--- config.mk ---
export PLATFORM = ihp-sg13g2
export DESIGN_NAME = pipeline_control
export DESIGN_NICKNAME = d
export VERILOG_FILES = /design/src/rtl/pipeline_control.sv
export SDC_FILE = /design/constraint.sdc
export NUM_CORES = 1
export LEC_CHECK = 0
export BUFFER_PORTS_ARGS = -buffer_cell sg13g2_buf_2
export CORE_AREA = 22 22 85 88
export CTS_BUF_LIST = sg13g2_buf_16
export CTS_CLUSTER_DIAMETER = 120
export DETAILED_ROUTE_END_ITERATION = 7
export DIE_AREA = 0 0 107 110
export GPL_TIMING_DRIVEN = 0
export PLACE_DENSITY_LB_ADDON = 0.3
export SLEW_MARGIN = 15
export SYNTH_ARGS = -nofsm -noshare
export SYNTH_HDL_FRONTEND = slang
export SYNTH_SLANG_ARGS = --single-unit
--- constraint.sdc ---
create_clock -name CLK -period 1.22 [get_ports CLK]
set_input_delay 0.244 -clock CLK [delete_from_list [all_inputs] [get_ports CLK]]
set_output_delay 0.244 -clock CLK [all_outputs]
set_load 0.05 [all_outputs]
--- src/rtl/pipeline_control.sv ---
// Hazard/stall/flush controller for a 5-stage pipeline with a halt drain sequence.
// Optional stall-cycle performance counter enabled by defining PIPE_PERF_CNT_EN.
module pipeline_control #(
  parameter int unsigned DRAIN_CYCLES = 2
) (
  input  logic        CLK,
  input  logic        nRST,
  input  logic        ihit,
  input  logic        dhit,
  input  logic        exmem_dmemreq,
  input  logic        mem_halt,
  input  logic        branch_taken,
  input  logic        idex_dRENi,
  input  logic [4:0]  idex_rt,
  input  logic [4:0]  ifid_rs,
  input  logic [4:0]  ifid_rt,
  output logic        pc_en,
  output logic        ifid_en,
  output logic        idex_en,
  output logic        exmem_en,
  output logic        memwb_en,
  output logic        ifid_flush,
  output logic        idex_flush,
  output logic        exmem_flush,
  output logic        memwb_flush,
  output logic        halt_out,
  output logic [31:0] stall_cnt
);

  typedef enum logic [1:0] {StRun, StLuStall, StDrain, StHalt} state_e;

  state_e     state_q, state_d;
  logic [3:0] drain_cnt_q, drain_cnt_d;
  logic       halt_q, halt_d;
  logic       memstall;
  logic       load_use;

  assign memstall = exmem_dmemreq & ~dhit;
  assign load_use = idex_dRENi & (idex_rt != 5'd0) &
                    ((idex_rt == ifid_rs) | (idex_rt == ifid_rt));

  always_comb begin
    pc_en       = 1'b1;
    ifid_en     = 1'b1;
    idex_en     = 1'b1;
    exmem_en    = 1'b1;
    memwb_en    = 1'b1;
    ifid_flush  = 1'b0;
    idex_flush  = 1'b0;
    exmem_flush = 1'b0;
    memwb_flush = 1'b0;
    state_d     = state_q;
    drain_cnt_d = drain_cnt_q;

    case (state_q)
      StRun, StLuStall: begin
        if (memstall) begin
          // Whole front end freezes; a bubble drains into WB. State holds.
          pc_en       = 1'b0;
          ifid_en     = 1'b0;
          idex_en     = 1'b0;
          exmem_en    = 1'b0;
          memwb_flush = 1'b1;
        end else begin
          if (state_q == StLuStall) state_d = StRun;
          if (branch_taken) begin
            ifid_flush = 1'b1;
            idex_flush = 1'b1;
            pc_en      = 1'b1;
          end else if (load_use && (state_q == StRun)) begin
            pc_en      = 1'b0;
            ifid_en    = 1'b0;
            idex_flush = 1'b1;
            state_d    = StLuStall;
          end else if (!ihit) begin
            pc_en      = 1'b0;
            ifid_flush = 1'b1;
          end
          if (mem_halt) begin
            state_d     = StDrain;
            drain_cnt_d = 4'(DRAIN_CYCLES - 1);
          end
        end
      end
      StDrain: begin
        pc_en       = 1'b0;
        ifid_flush  = 1'b1;
        idex_flush  = 1'b1;
        exmem_flush = 1'b1;
        if (drain_cnt_q == 4'd0) begin
          state_d = StHalt;
        end else begin
          drain_cnt_d = drain_cnt_q - 4'd1;
        end
      end
      StHalt: begin
        pc_en    = 1'b0;
        ifid_en  = 1'b0;
        idex_en  = 1'b0;
        exmem_en = 1'b0;
        memwb_en = 1'b0;
      end
      default: state_d = StRun;
    endcase

    // Reset forces every latch into bubble insertion regardless of state.
    if (!nRST) begin
      pc_en       = 1'b0;
      ifid_en     = 1'b0;
      idex_en     = 1'b0;
      exmem_en    = 1'b0;
      memwb_en    = 1'b0;
      ifid_flush  = 1'b1;
      idex_flush  = 1'b1;
      exmem_flush = 1'b1;
      memwb_flush = 1'b1;
    end
  end

  assign halt_d   = halt_q | (state_d == StHalt);
  assign halt_out = halt_q;

  always_ff @(posedge CLK) begin
    if (!nRST) begin
      state_q     <= StRun;
      drain_cnt_q <= 4'd0;
      halt_q      <= 1'b0;
    end else begin
      state_q     <= state_d;
      drain_cnt_q <= drain_cnt_d;
      halt_q      <= halt_d;
    end
  end

`ifdef PIPE_PERF_CNT_EN
  logic [31:0] stall_cnt_q, stall_cnt_d;

  always_comb begin
    stall_cnt_d = stall_cnt_q;
    if (((state_q == StRun) || (state_q == StLuStall)) && !pc_en &&
        (stall_cnt_q != 32'hFFFF_FFFF)) begin
      stall_cnt_d = stall_cnt_q + 32'd1;
    end
  end

  always_ff @(posedge CLK) begin
    if (!nRST) begin
      stall_cnt_q <= 32'd0;
    end else begin
      stall_cnt_q <= stall_cnt_d;
    end
  end

  assign stall_cnt = stall_cnt_q;
`else
  assign stall_cnt = 32'd0;
`endif

endmodule

==> results of run 1 <==
state kept, by name, indices dropped and copies added, names as in the netlist:
name,count
halt_out,1
drain_cnt_q,4
state_q,2
cell usage in the layout (no fill, tap or decap), types with 2 or more instances in the layout:
cell type	instances
nor2_1	7
nor4_2	2
tielo	32
buf_8	10
a21oi_1	7
tiehi	7
nor2b_2	2
inv_1	6
nor2b_1	2
buf_4	3
xor2_1	10
nor3_2	4
buf_16	6
nand2b_1	3
buf_2	20
buf_1	36
a22oi_1	6
nor4_1	2
nand2b_2	3
dfrbpq_1	7
o21ai_1	5
how the worst min path moves through the flow:
stage	from	to	slack, ns
finish	halt_out	halt_out	0.30
detailed placement	halt_out	halt_out	0.29
CTS	halt_out	halt_out	0.30
floorplan	drain_cnt_q[3]	drain_cnt_q[3]	0.27
global route	halt_out	halt_out	0.33
global placement	drain_cnt_q[3]	drain_cnt_q[3]	0.28
repair_timing:
item	CTS	global route
pin swaps	9	8
endpoints found under the setup margin	6	5
hold endpoints to repair	0	0
hold buffers	0	0
setup buffers	3	2
gates resized for setup	19	7
through the flow:
step | TNS, ns | instances | setup slack, ns | hold WS, ns
floorplan | -0.02714 | 147 | -0.02714 | 0.2682
global route | -0.6264 | 189 | -0.1878 | 0.3280
detailed placement | -0.4835 | 180 | -0.1442 | 0.2935
global placement | -0.3951 | 179 | -0.1187 | 0.2806
CTS | -0.1254 | 187 | -0.05183 | 0.3037
finish | -0.2901 | 189 | -0.1143 | 0.3004
kinds of logic (layout without fill, tap and decap cells):
logic type      count (synthesis)  in the layout
compound gates                 20             20
xor+xnor                       10             10
buf+inv                        39             81
flops                           7              7
other cells                     2             39
simple gates                   32             32
routing by layer:
layer | vias to the layer above | GRT usage [%]
Metal1 | 457 | -
Metal2 | 350 | 14.09
Metal3 | 22 | 6.306
Metal4 | 0 | 0
Metal5 | - | 0
area by class of cell:
type                    instances  area share [%]
plain buffers                  34           11.13
clock buffers                   3           5.756
clock inverters                 1          0.2302
inverters                       5           1.151
multi-input cells              62           30.08
flip-flops and latches          7           14.51
tie cells                      39           11.97
repair buffers                 38           25.17
where the power goes:
part           switching (W)  total, W  internal [W]
logic               0.000233  0.000377      0.000144
clock network      0.0000894  0.000449      0.000359
registers         0.00000606  0.000331      0.000325
worst min-delay path, cell delays in order (launching register included):
cell,delay [ns]
dfrbpq_1,0.18
inv_1,0.03
a21oi_1,0.05
==> impl_metrics.ini, run 1 <==
[route]
highest_layer = Metal4
metal2_length_um = 2548
drt_pass1_iterations = 4
wl_metal4_um = 89
drc = 0
dr_wl_metal3_um = 1507
wl_per_cell_um = 21.94
viasPerCell = 4.386
initialDrtViolationCount = 74
vias = 829
antenna_left = 0
wl_um = 4146

[place]
port_buffers = 32
gp_congestion = 0.5405
dp_hpwl_um = 3350
place_area_sq_mm = 0.001901

[yosys]
synth_top_area_cell = dfrbpq_1
synth_comb_area_leader = simple AND/OR/NAND/NOR gates
ys_seq_area_share_pct = 26.29
avgSynthCellArea_sq_um = 11.86
synthXorXnorAreaFrac_pct = 11.13
synth_warnings = 1
ys_ff_latch = 7
syn_area_sq_mm = 0.001305
synth_top_area_share_pct = 26.29
ys.flop_type = dfrbpq_1
yosysMostFrequentCell = buf_1
synth_compound_area_share_pct = 15.01
netlist-cell-type-count = 24
synth_cells = 110
synth_commonest_cells = buf_1 (33), xor2_1 (10), a21oi_1 (8), nor2_1 (8), dfrbpq_1 (7)
synthMuxAreaShare_pct = 0
synthTopCellsByArea = dfrbpq_1 (26%), buf_1 (18%), xor2_1 (11%), a21oi_1 (5.6%), a22oi_1 (5.0%)
synth-simple-area-share_pct = 24.20

[sta]
setup_violations = 4
hold_violations = 0
slew_viol_final = 0
fin_skew_ns = 0.00007035
min_period_over_period_pct = 109.4
rsz0062_at_grt = yes
period_minus_slack_ns = 1.334
tightest_slew_ns = 0.2129
drv_fanout = 0
clock.fmax_mhz = 749.4
fin_ws_ns = -0.1143
relSlewSlack_pct = 91.51

[cts]
cts_tree = done
clk_latency_ns = 0.12
clock-root-buffer = buf_16
clk_path_buf_depth = 2
cts_inserted_buffers = 3
clock_sinks = 7
htree_levels = 1
clk_pin_slew_ns = 0.02

[setup_path]
cp.buffers_inverters = 3
crit_path_cell_trace = buf_16 -> xor2_1 -> nor3_2 -> a22oi_1 -> buf_2 -> nor3_2 -> nor4_2 -> buf_8
critPathLaunchType = primary input
crit_family = buffers and inverters
worst-path-stages = 8
cp_common_cell = nor3_2
worstPathRequired_ns = 0.98
reg2reg_depth = 7
crit_arrival_ns = 1.09
rrSetupSlack_ns = 0.22
crit_path_start = idex_rt[2]
timing.rr.end = state_q[0]
path_class = primary input to output pin
endpoint = pc_en
cpPeakStageDelay_ns = 0.15
critical_path_peak_fanout = 3
slowest_stage = nor4_2
crit_path_end_kind = output pin
r2r_start = state_q[1]

[power_and_ir_drop]
leakage_nw = 124.5
p_total_w = 0.001157
p_per_area_mw_per_mm2 = 489.2
peakVddDrop_uv = 1475

[flow_run]
cap_viol_max_count = 0

[global_route]
grt_max_degree = 9
antenna_found_initial = 0
grt_pass1_wl_um = 5875
gr-usage-all-layers_pct = 4.879
grt.overflow.total = 0
first_global_vias = 821

[final_layout]
fin_nets = 213
seqCellArea_sq_um = 342.9
drive_gt1_share_pct = 28.04
nFillCells = 231
antennaDiodeCount = 0
design_area_sq_mm = 0.002364
post-route-util_pct = 58.51
syn2layout_area_growth_pct = 81.22
multi_input_area_sq_um = 711.2

[status]
violations = setup timing
status = finished, violations left

[floorplan]
die_x_um = 107
core_sq_mm = 0.004041
num_rows = 17
tap_cells = 0
die_h_um = 110
pin_count = 65
dieArea_sq_mm = 0.01177
initial_utilization_pct = 32.29

[worst_hold_path]
min_path_cells = 2
hold_path.class = flop to flop
(Power assumes the default switching activity.)
==> inputs of run 2 (changes only) <==
--- a/config.mk
+++ b/config.mk
@@ -6,11 +6,13 @@
 export NUM_CORES = 1
 export LEC_CHECK = 0
 export BUFFER_PORTS_ARGS = -buffer_cell sg13g2_buf_2
-export CORE_AREA = 22 22 85 88
+export CELL_PAD_IN_SITES_DETAIL_PLACEMENT = 0
+export CELL_PAD_IN_SITES_GLOBAL_PLACEMENT = 1
+export CORE_AREA = 22 22 92 95
 export CTS_BUF_LIST = sg13g2_buf_16
 export CTS_CLUSTER_DIAMETER = 120
 export DETAILED_ROUTE_END_ITERATION = 7
-export DIE_AREA = 0 0 107 110
+export DIE_AREA = 0 0 114 117
 export GPL_TIMING_DRIVEN = 0
 export PLACE_DENSITY_LB_ADDON = 0.3
 export SLEW_MARGIN = 15
==> run 2 against run 1 <==
Effect of this change:
- the flow still finishes with violations (setup timing)
- combinational power decreased by 2%
- die area grew 13%
- worst hold slack improved by 0.0021 ns
- sequential share of layout area rose by 0.33 points
- clock skew is 0.0012 ns higher
- clock power rose by 1%
- design area down 1.7%
- flip-flop and latch count unchanged
- sequential power is essentially flat
- highest routed layer unchanged
==> impl_metrics.ini, run 2 (same netlist as run 1, synthesis figures left out) <==
[status]
status = finished, violations left
violations = setup timing

[route]
viasPerCell = 4.226
wl_per_cell_um = 21.91
initialDrtViolationCount = 48
dr_wl_metal3_um = 1684
antenna_left = 0
wl_um = 4075
metal2_length_um = 2380
wl_metal4_um = 10
drt_pass1_iterations = 3
vias = 786
drc = 0

[place]
port_buffers = 32
gp_congestion = 0.5691
dp_hpwl_um = 3412
post-place-cells = 180

[floorplan]
die_h_um = 117
num_rows = 19
core_sq_mm = 0.004999
tap_cells = 0
pin_count = 65
initial_utilization_pct = 26.10
die_x_um = 114
dieArea_sq_mm = 0.01334

[final_layout]
final_common_cell = buf_1
antennaDiodeCount = 0
layout_common_cells = buf_1 (35), tielo (32), buf_2 (21), xor2_1 (10), buf_8 (9)
nFillCells = 322
largest_register = drain_cnt_q
largest_reg_flops = 4
seqCellArea_sq_um = 344.7
syn2layout_area_growth_pct = 78.16
fin_nets = 210
instances_no_fill = 186
drive_gt1_share_pct = 28.49
multi_input_area_sq_um = 720.3

[setup_path]
reg2reg_depth = 6
critPathLaunchType = primary input
worstPathRequired_ns = 0.98
crit_arrival_ns = 1.02
path_class = primary input to output pin
rrSetupSlack_ns = 0.27
timing.rr.end = drain_cnt_q[2]
crit_path_end_kind = output pin
r2r_start = state_q[1]
critical_path_peak_fanout = 3

[sta]
min_period_over_period_pct = 103.6
rsz0062_at_grt = yes
fin_skew_ns = 0.001301
period_minus_slack_ns = 1.264
fin_ws_ns = -0.04424
relSlewSlack_pct = 92.32
setup_violations = 3
drv_fanout = 0
clock.fmax_mhz = 791.0
setup-tns-final_ns = -0.08757
slew_viol_final = 0
tightest_slew_ns = 0.1926
hold_violations = 0

[cts]
cts_inserted_buffers = 3
hold_buffers = 0
cts_tree = done
clk_latency_ns = 0.12
clk_path_buf_depth = 2
clk_pin_slew_ns = 0.02
clock-root-buffer = buf_16
htree_levels = 1
clock_sinks = 7

[global_route]
antenna_found_initial = 0
gr-usage-all-layers_pct = 4.308
first_global_vias = 851
grt_max_degree = 9
grt.overflow.total = 0
grt_pass1_wl_um = 5997

[worst_hold_path]
worstHoldEndpoint = halt_out
worstHoldStart = halt_out
min_path_cells = 2
hold_path.class = flop to flop

[flow_run]
cap_viol_max_count = 0

[power_and_ir_drop]
leakage_nw = 181.8
peakVddDrop_uv = 1282
p_per_area_mw_per_mm2 = 497.3
==> run 2: report_power, final <==
| part | internal (W) | switching [W] |
|---|---|---|
| registers | 0.000325 | 0.00000704 |
| logic | 0.000138 | 0.000231 |
| clock network | 0.000359 | 0.0000944 |
==> run 2: worst max-delay path by stage <==
stage	startpoint	to	slack, ns
after floorplan	dhit	ifid_en	-0.03
after global placement	idex_rt[2]	idex_flush	-0.13
after detailed placement	idex_rt[0]	idex_flush	-0.14
after CTS	idex_rt[3]	idex_flush	-0.07
after global routing	idex_rt[3]	ifid_flush	-0.12
final	idex_rt[1]	ifid_flush	-0.04
==> run 2: repair_timing <==
item | 4_1_cts | 5_1_grt
pin swaps | 13 | 3
gates cloned | 0 | 0
setup endpoints to repair | 6 | 4
setup buffers | 2 | 2
gates resized for setup | 22 | 5
==> run 2: cell type report <==
cell class / instances / area share (%)
Timing Repair Buffer: 36 / 24.43
Buffer: 33 / 10.30
Tie cell: 39 / 12.18
Clock inverter: 1 / 0.2342
Sequential cell: 7 / 14.83
Clock buffer: 3 / 5.855
Inverter: 5 / 1.171
Multi-Input combinational cell: 62 / 30.99
==> run 2: metrics by stage <==
step | hold WS [ns] | setup WS (ns) | util, % | cell area [sq um] | total power, W
after CTS | 0.3035 | -0.06559 | 44.86 | 2243 | 0.001139
final | 0.3025 | -0.04424 | 46.50 | 2324 | 0.001156
after global placement | 0.2802 | -0.1286 | 37.89 | 1894 | 0.0006381
after floorplan | 0.2682 | -0.02714 | - | 1604 | 0.0005716
after global routing | 0.3219 | -0.1245 | 46.50 | 2324 | 0.001197
after detailed placement | 0.2977 | -0.1418 | 38.04 | 1901 | 0.0006403
==> run 2: critical path, stage by stage <==
cell and delay (ns):
buf_8 0.06, xor2_1 0.11, nor3_2 0.10, a22oi_1 0.13, buf_1 0.11, nor4_2 0.11, nor2_2 0.06, buf_8 0.09
==> run 2: routing by layer <==
layer	vias up	GRT usage, %	part of all wire (%)
Metal1	451	-	-
Metal2	329	11.27	58
Metal3	6	6.493	41
Metal4	0	0	0.25
Metal5	-	0	0
==> inputs of run 3 (changes only) <==
--- a/config.mk
+++ b/config.mk
@@ -5,14 +5,15 @@
 export SDC_FILE = /design/constraint.sdc
 export NUM_CORES = 1
 export LEC_CHECK = 0
+export ABC_AREA = 1
 export BUFFER_PORTS_ARGS = -buffer_cell sg13g2_buf_2
 export CELL_PAD_IN_SITES_DETAIL_PLACEMENT = 0
 export CELL_PAD_IN_SITES_GLOBAL_PLACEMENT = 1
-export CORE_AREA = 22 22 92 95
+export CORE_AREA = 22 22 93 96
 export CTS_BUF_LIST = sg13g2_buf_16
 export CTS_CLUSTER_DIAMETER = 120
 export DETAILED_ROUTE_END_ITERATION = 7
-export DIE_AREA = 0 0 114 117
+export DIE_AREA = 0 0 115 118
 export GPL_TIMING_DRIVEN = 0
 export PLACE_DENSITY_LB_ADDON = 0.3
 export SLEW_MARGIN = 15
==> run 3 against run 2 <==
Effect of this change:
- clock power fell by 0.9%
- worst hold slack got worse by 0.024 ns
- non-clock buffer count rose by 2
- count of clock-buffer cells in the layout did not move
- critical endpoint unchanged
- the flow still finishes with violations (setup timing)
- utilization rose by 0.66 points
- clock skew fell by 0.00090 ns
- combinational power rose by 8.1%
- synthesized cell count rose by 15%
- design area rose by 2.8%
==> impl_metrics.ini, run 3 <==
[yosys]
netlist-cell-type-count = 23
avgSynthCellArea_sq_um = 10.73
syn_area_sq_mm = 0.001352
synth_top_area_cell = dfrbpq_1
synthTopCellsByArea = dfrbpq_1 (25%), buf_1 (18%), xnor2_1 (7.5%), nor2_1 (7.0%), nand2_1 (6.4%)
synth_cells = 126
ys_ff_latch = 7
synth_warnings = 1
ys_seq_area_share_pct = 25.37
synth_commonest_cells = buf_1 (33), nor2_1 (13), inv_1 (12), nand2_1 (12)
yosysMostFrequentCell = buf_1
synth_top_area_share_pct = 25.37
ys.flop_type = dfrbpq_1

[worst_hold_path]
hold_path.class = flop to flop
worstHoldEndpoint = halt_out
worstHoldStart = halt_out
min_path_cells = 2

[sta]
fin_ws_ns = -0.04431
setup_violations = 3
clock.fmax_mhz = 790.9
drv_fanout = 0
hold_violations = 0
min_period_over_period_pct = 103.6
relSlewSlack_pct = 89.56
setup-tns-final_ns = -0.07482
tightest_slew_ns = 0.2617
period_minus_slack_ns = 1.264
fin_skew_ns = 0.0003986
slew_viol_final = 0
rsz0062_at_grt = yes

[power_and_ir_drop]
seqPwrFrac_pct = 29.6
comb_power_share_pct = 33.1
swShare_pct = 29.50
peakVddDrop_uv = 7389
clkPwrFrac_pct = 37.3
cell_internal_pwr_w = 0.0008495
p_per_area_mw_per_mm2 = 504.4
leakage_nw = 183.4
p_sw_w = 0.0003556
p_total_w = 0.001205

[setup_path]
timing.rr.end = drain_cnt_q[3]
worstPathRequired_ns = 0.98
crit_path_end_kind = output pin
reg2reg_depth = 7
path_class = primary input to output pin
critical_path_peak_fanout = 3
rrSetupSlack_ns = 0.09
r2r_start = state_q[1]
critPathLaunchType = primary input
crit_arrival_ns = 1.02

[final_layout]
largest_register = drain_cnt_q
nFillCells = 324
fin_nets = 229
design_area_sq_mm = 0.002390
multi_input_area_sq_um = 740.3
syn2layout_area_growth_pct = 76.78
drive_gt1_share_pct = 27.32
seqCellArea_sq_um = 344.7
largest_reg_flops = 4
final_common_cell = buf_1
post-route-util_pct = 47.15
antennaDiodeCount = 0
layout_common_cells = buf_1 (36), tielo (32), buf_2 (23), inv_1 (11), nand2_1 (10)

[route]
drc = 0
viasPerCell = 4.020
wl_per_cell_um = 20.26
antenna_left = 0
wl_um = 4153
initialDrtViolationCount = 59
drt_pass1_iterations = 4
vias = 824

[global_route]
gr-usage-all-layers_pct = 4.164
grt.overflow.total = 0
antenna_found_initial = 0
grt_pass1_wl_um = 5868
grt_max_degree = 8
first_global_vias = 848

[cts]
clk_pin_slew_ns = 0.02
clk_latency_ns = 0.12
clk_path_buf_depth = 2
cts_inserted_buffers = 3
htree_levels = 1
clock-root-buffer = buf_16
hold_buffers = 0
cts_tree = done
clock_sinks = 7

[floorplan]
die_x_um = 115
initial_utilization_pct = 26.67
num_rows = 19
pin_count = 65
die_h_um = 118
dieArea_sq_mm = 0.01357
core_sq_mm = 0.005068
tap_cells = 0

[flow_run]
cap_viol_max_count = 0

[place]
gp_congestion = 0.4975
place_area_sq_mm = 0.001950
port_buffers = 32
dp_hpwl_um = 3461

[status]
status = finished, violations left
violations = setup timing
run 3: cell type report:
class                   count  share of cell area (%)
plain buffers              33                   10.71
clock buffers               3                   5.695
clock inverters             1                  0.2278
inverters                  12                   3.341
multi-input cells          72                   30.98
flip-flops and latches      7                   14.43
tie cells                  39                   11.85
repair buffers             38                   22.78
run 3: what timing repair did:
item | in CTS | in global routing
endpoints found under the setup margin | 8 | 10
pin swaps | 10 | 6
cloned | 0 | 0
gates resized for setup | 16 | 11
setup buffers | 4 | 2
run 3: power by group through the flow:
stage	clock (W)	combinational, W	sequential (W)
3_5_place_dp	0	0.000340	0.000357
3_3_place_gp	0	0.000338	0.000357
5_1_grt	0.000467	0.000428	0.000360
2_1_floorplan	0	0.000264	0.000359
4_1_cts	0.000456	0.000371	0.000356
6_report	0.000450	0.000399	0.000357
run 3: worst max path at each step:
stage,startpoint,endpoint,slack [ns],cells past startpoint
after detailed placement,idex_rt[1],drain_cnt_q[3],-0.17,10
after global routing,idex_rt[3],drain_cnt_q[3],-0.13,12
final,idex_rt[1],ifid_flush,-0.04,10
after CTS,idex_rt[1],ifid_flush,-0.03,10
after global placement,idex_rt[0],drain_cnt_q[3],-0.15,10
after floorplan,exmem_dmemreq,idex_en,-0.27,6
run 3: stage by stage:
stage / instances / hold slack (ns) / setup slack, ns
floorplan: 163 / 0.3063 / -0.2655
global placement: 195 / 0.2745 / -0.1479
detailed placement: 195 / 0.2792 / -0.1684
CTS: 203 / 0.2855 / -0.02743
global route: 205 / 0.2929 / -0.1287
finish: 205 / 0.2787 / -0.04431
run 3: per-layer routing:
metal | track usage [%] | wire length [um] | vias up
Metal5 | 0 | 0 | -
Metal4 | 0 | 26 | 0
Metal3 | 6.140 | 1673 | 6
Metal2 | 11.04 | 2453 | 326
Metal1 | - | - | 492
run 3: logic make-up after synthesis:
logic type,count (synthesis),share of synthesized area [%]
flops,7,25.37
other cells,2,1.074
simple gates,43,26.71
buf+inv,45,22.55
xor+xnor,10,10.74
compound gates,19,13.55
run 3: worst max-delay path: stages:
cell and delay [ns]:
buf_16 0.06, xnor2_1 0.10, nand2_1 0.06, nor2_2 0.04, nand2_2 0.03, nand2_2 0.07, nand3_1 0.06, nand2_2 0.08
o21ai_1 0.12, buf_4 0.16
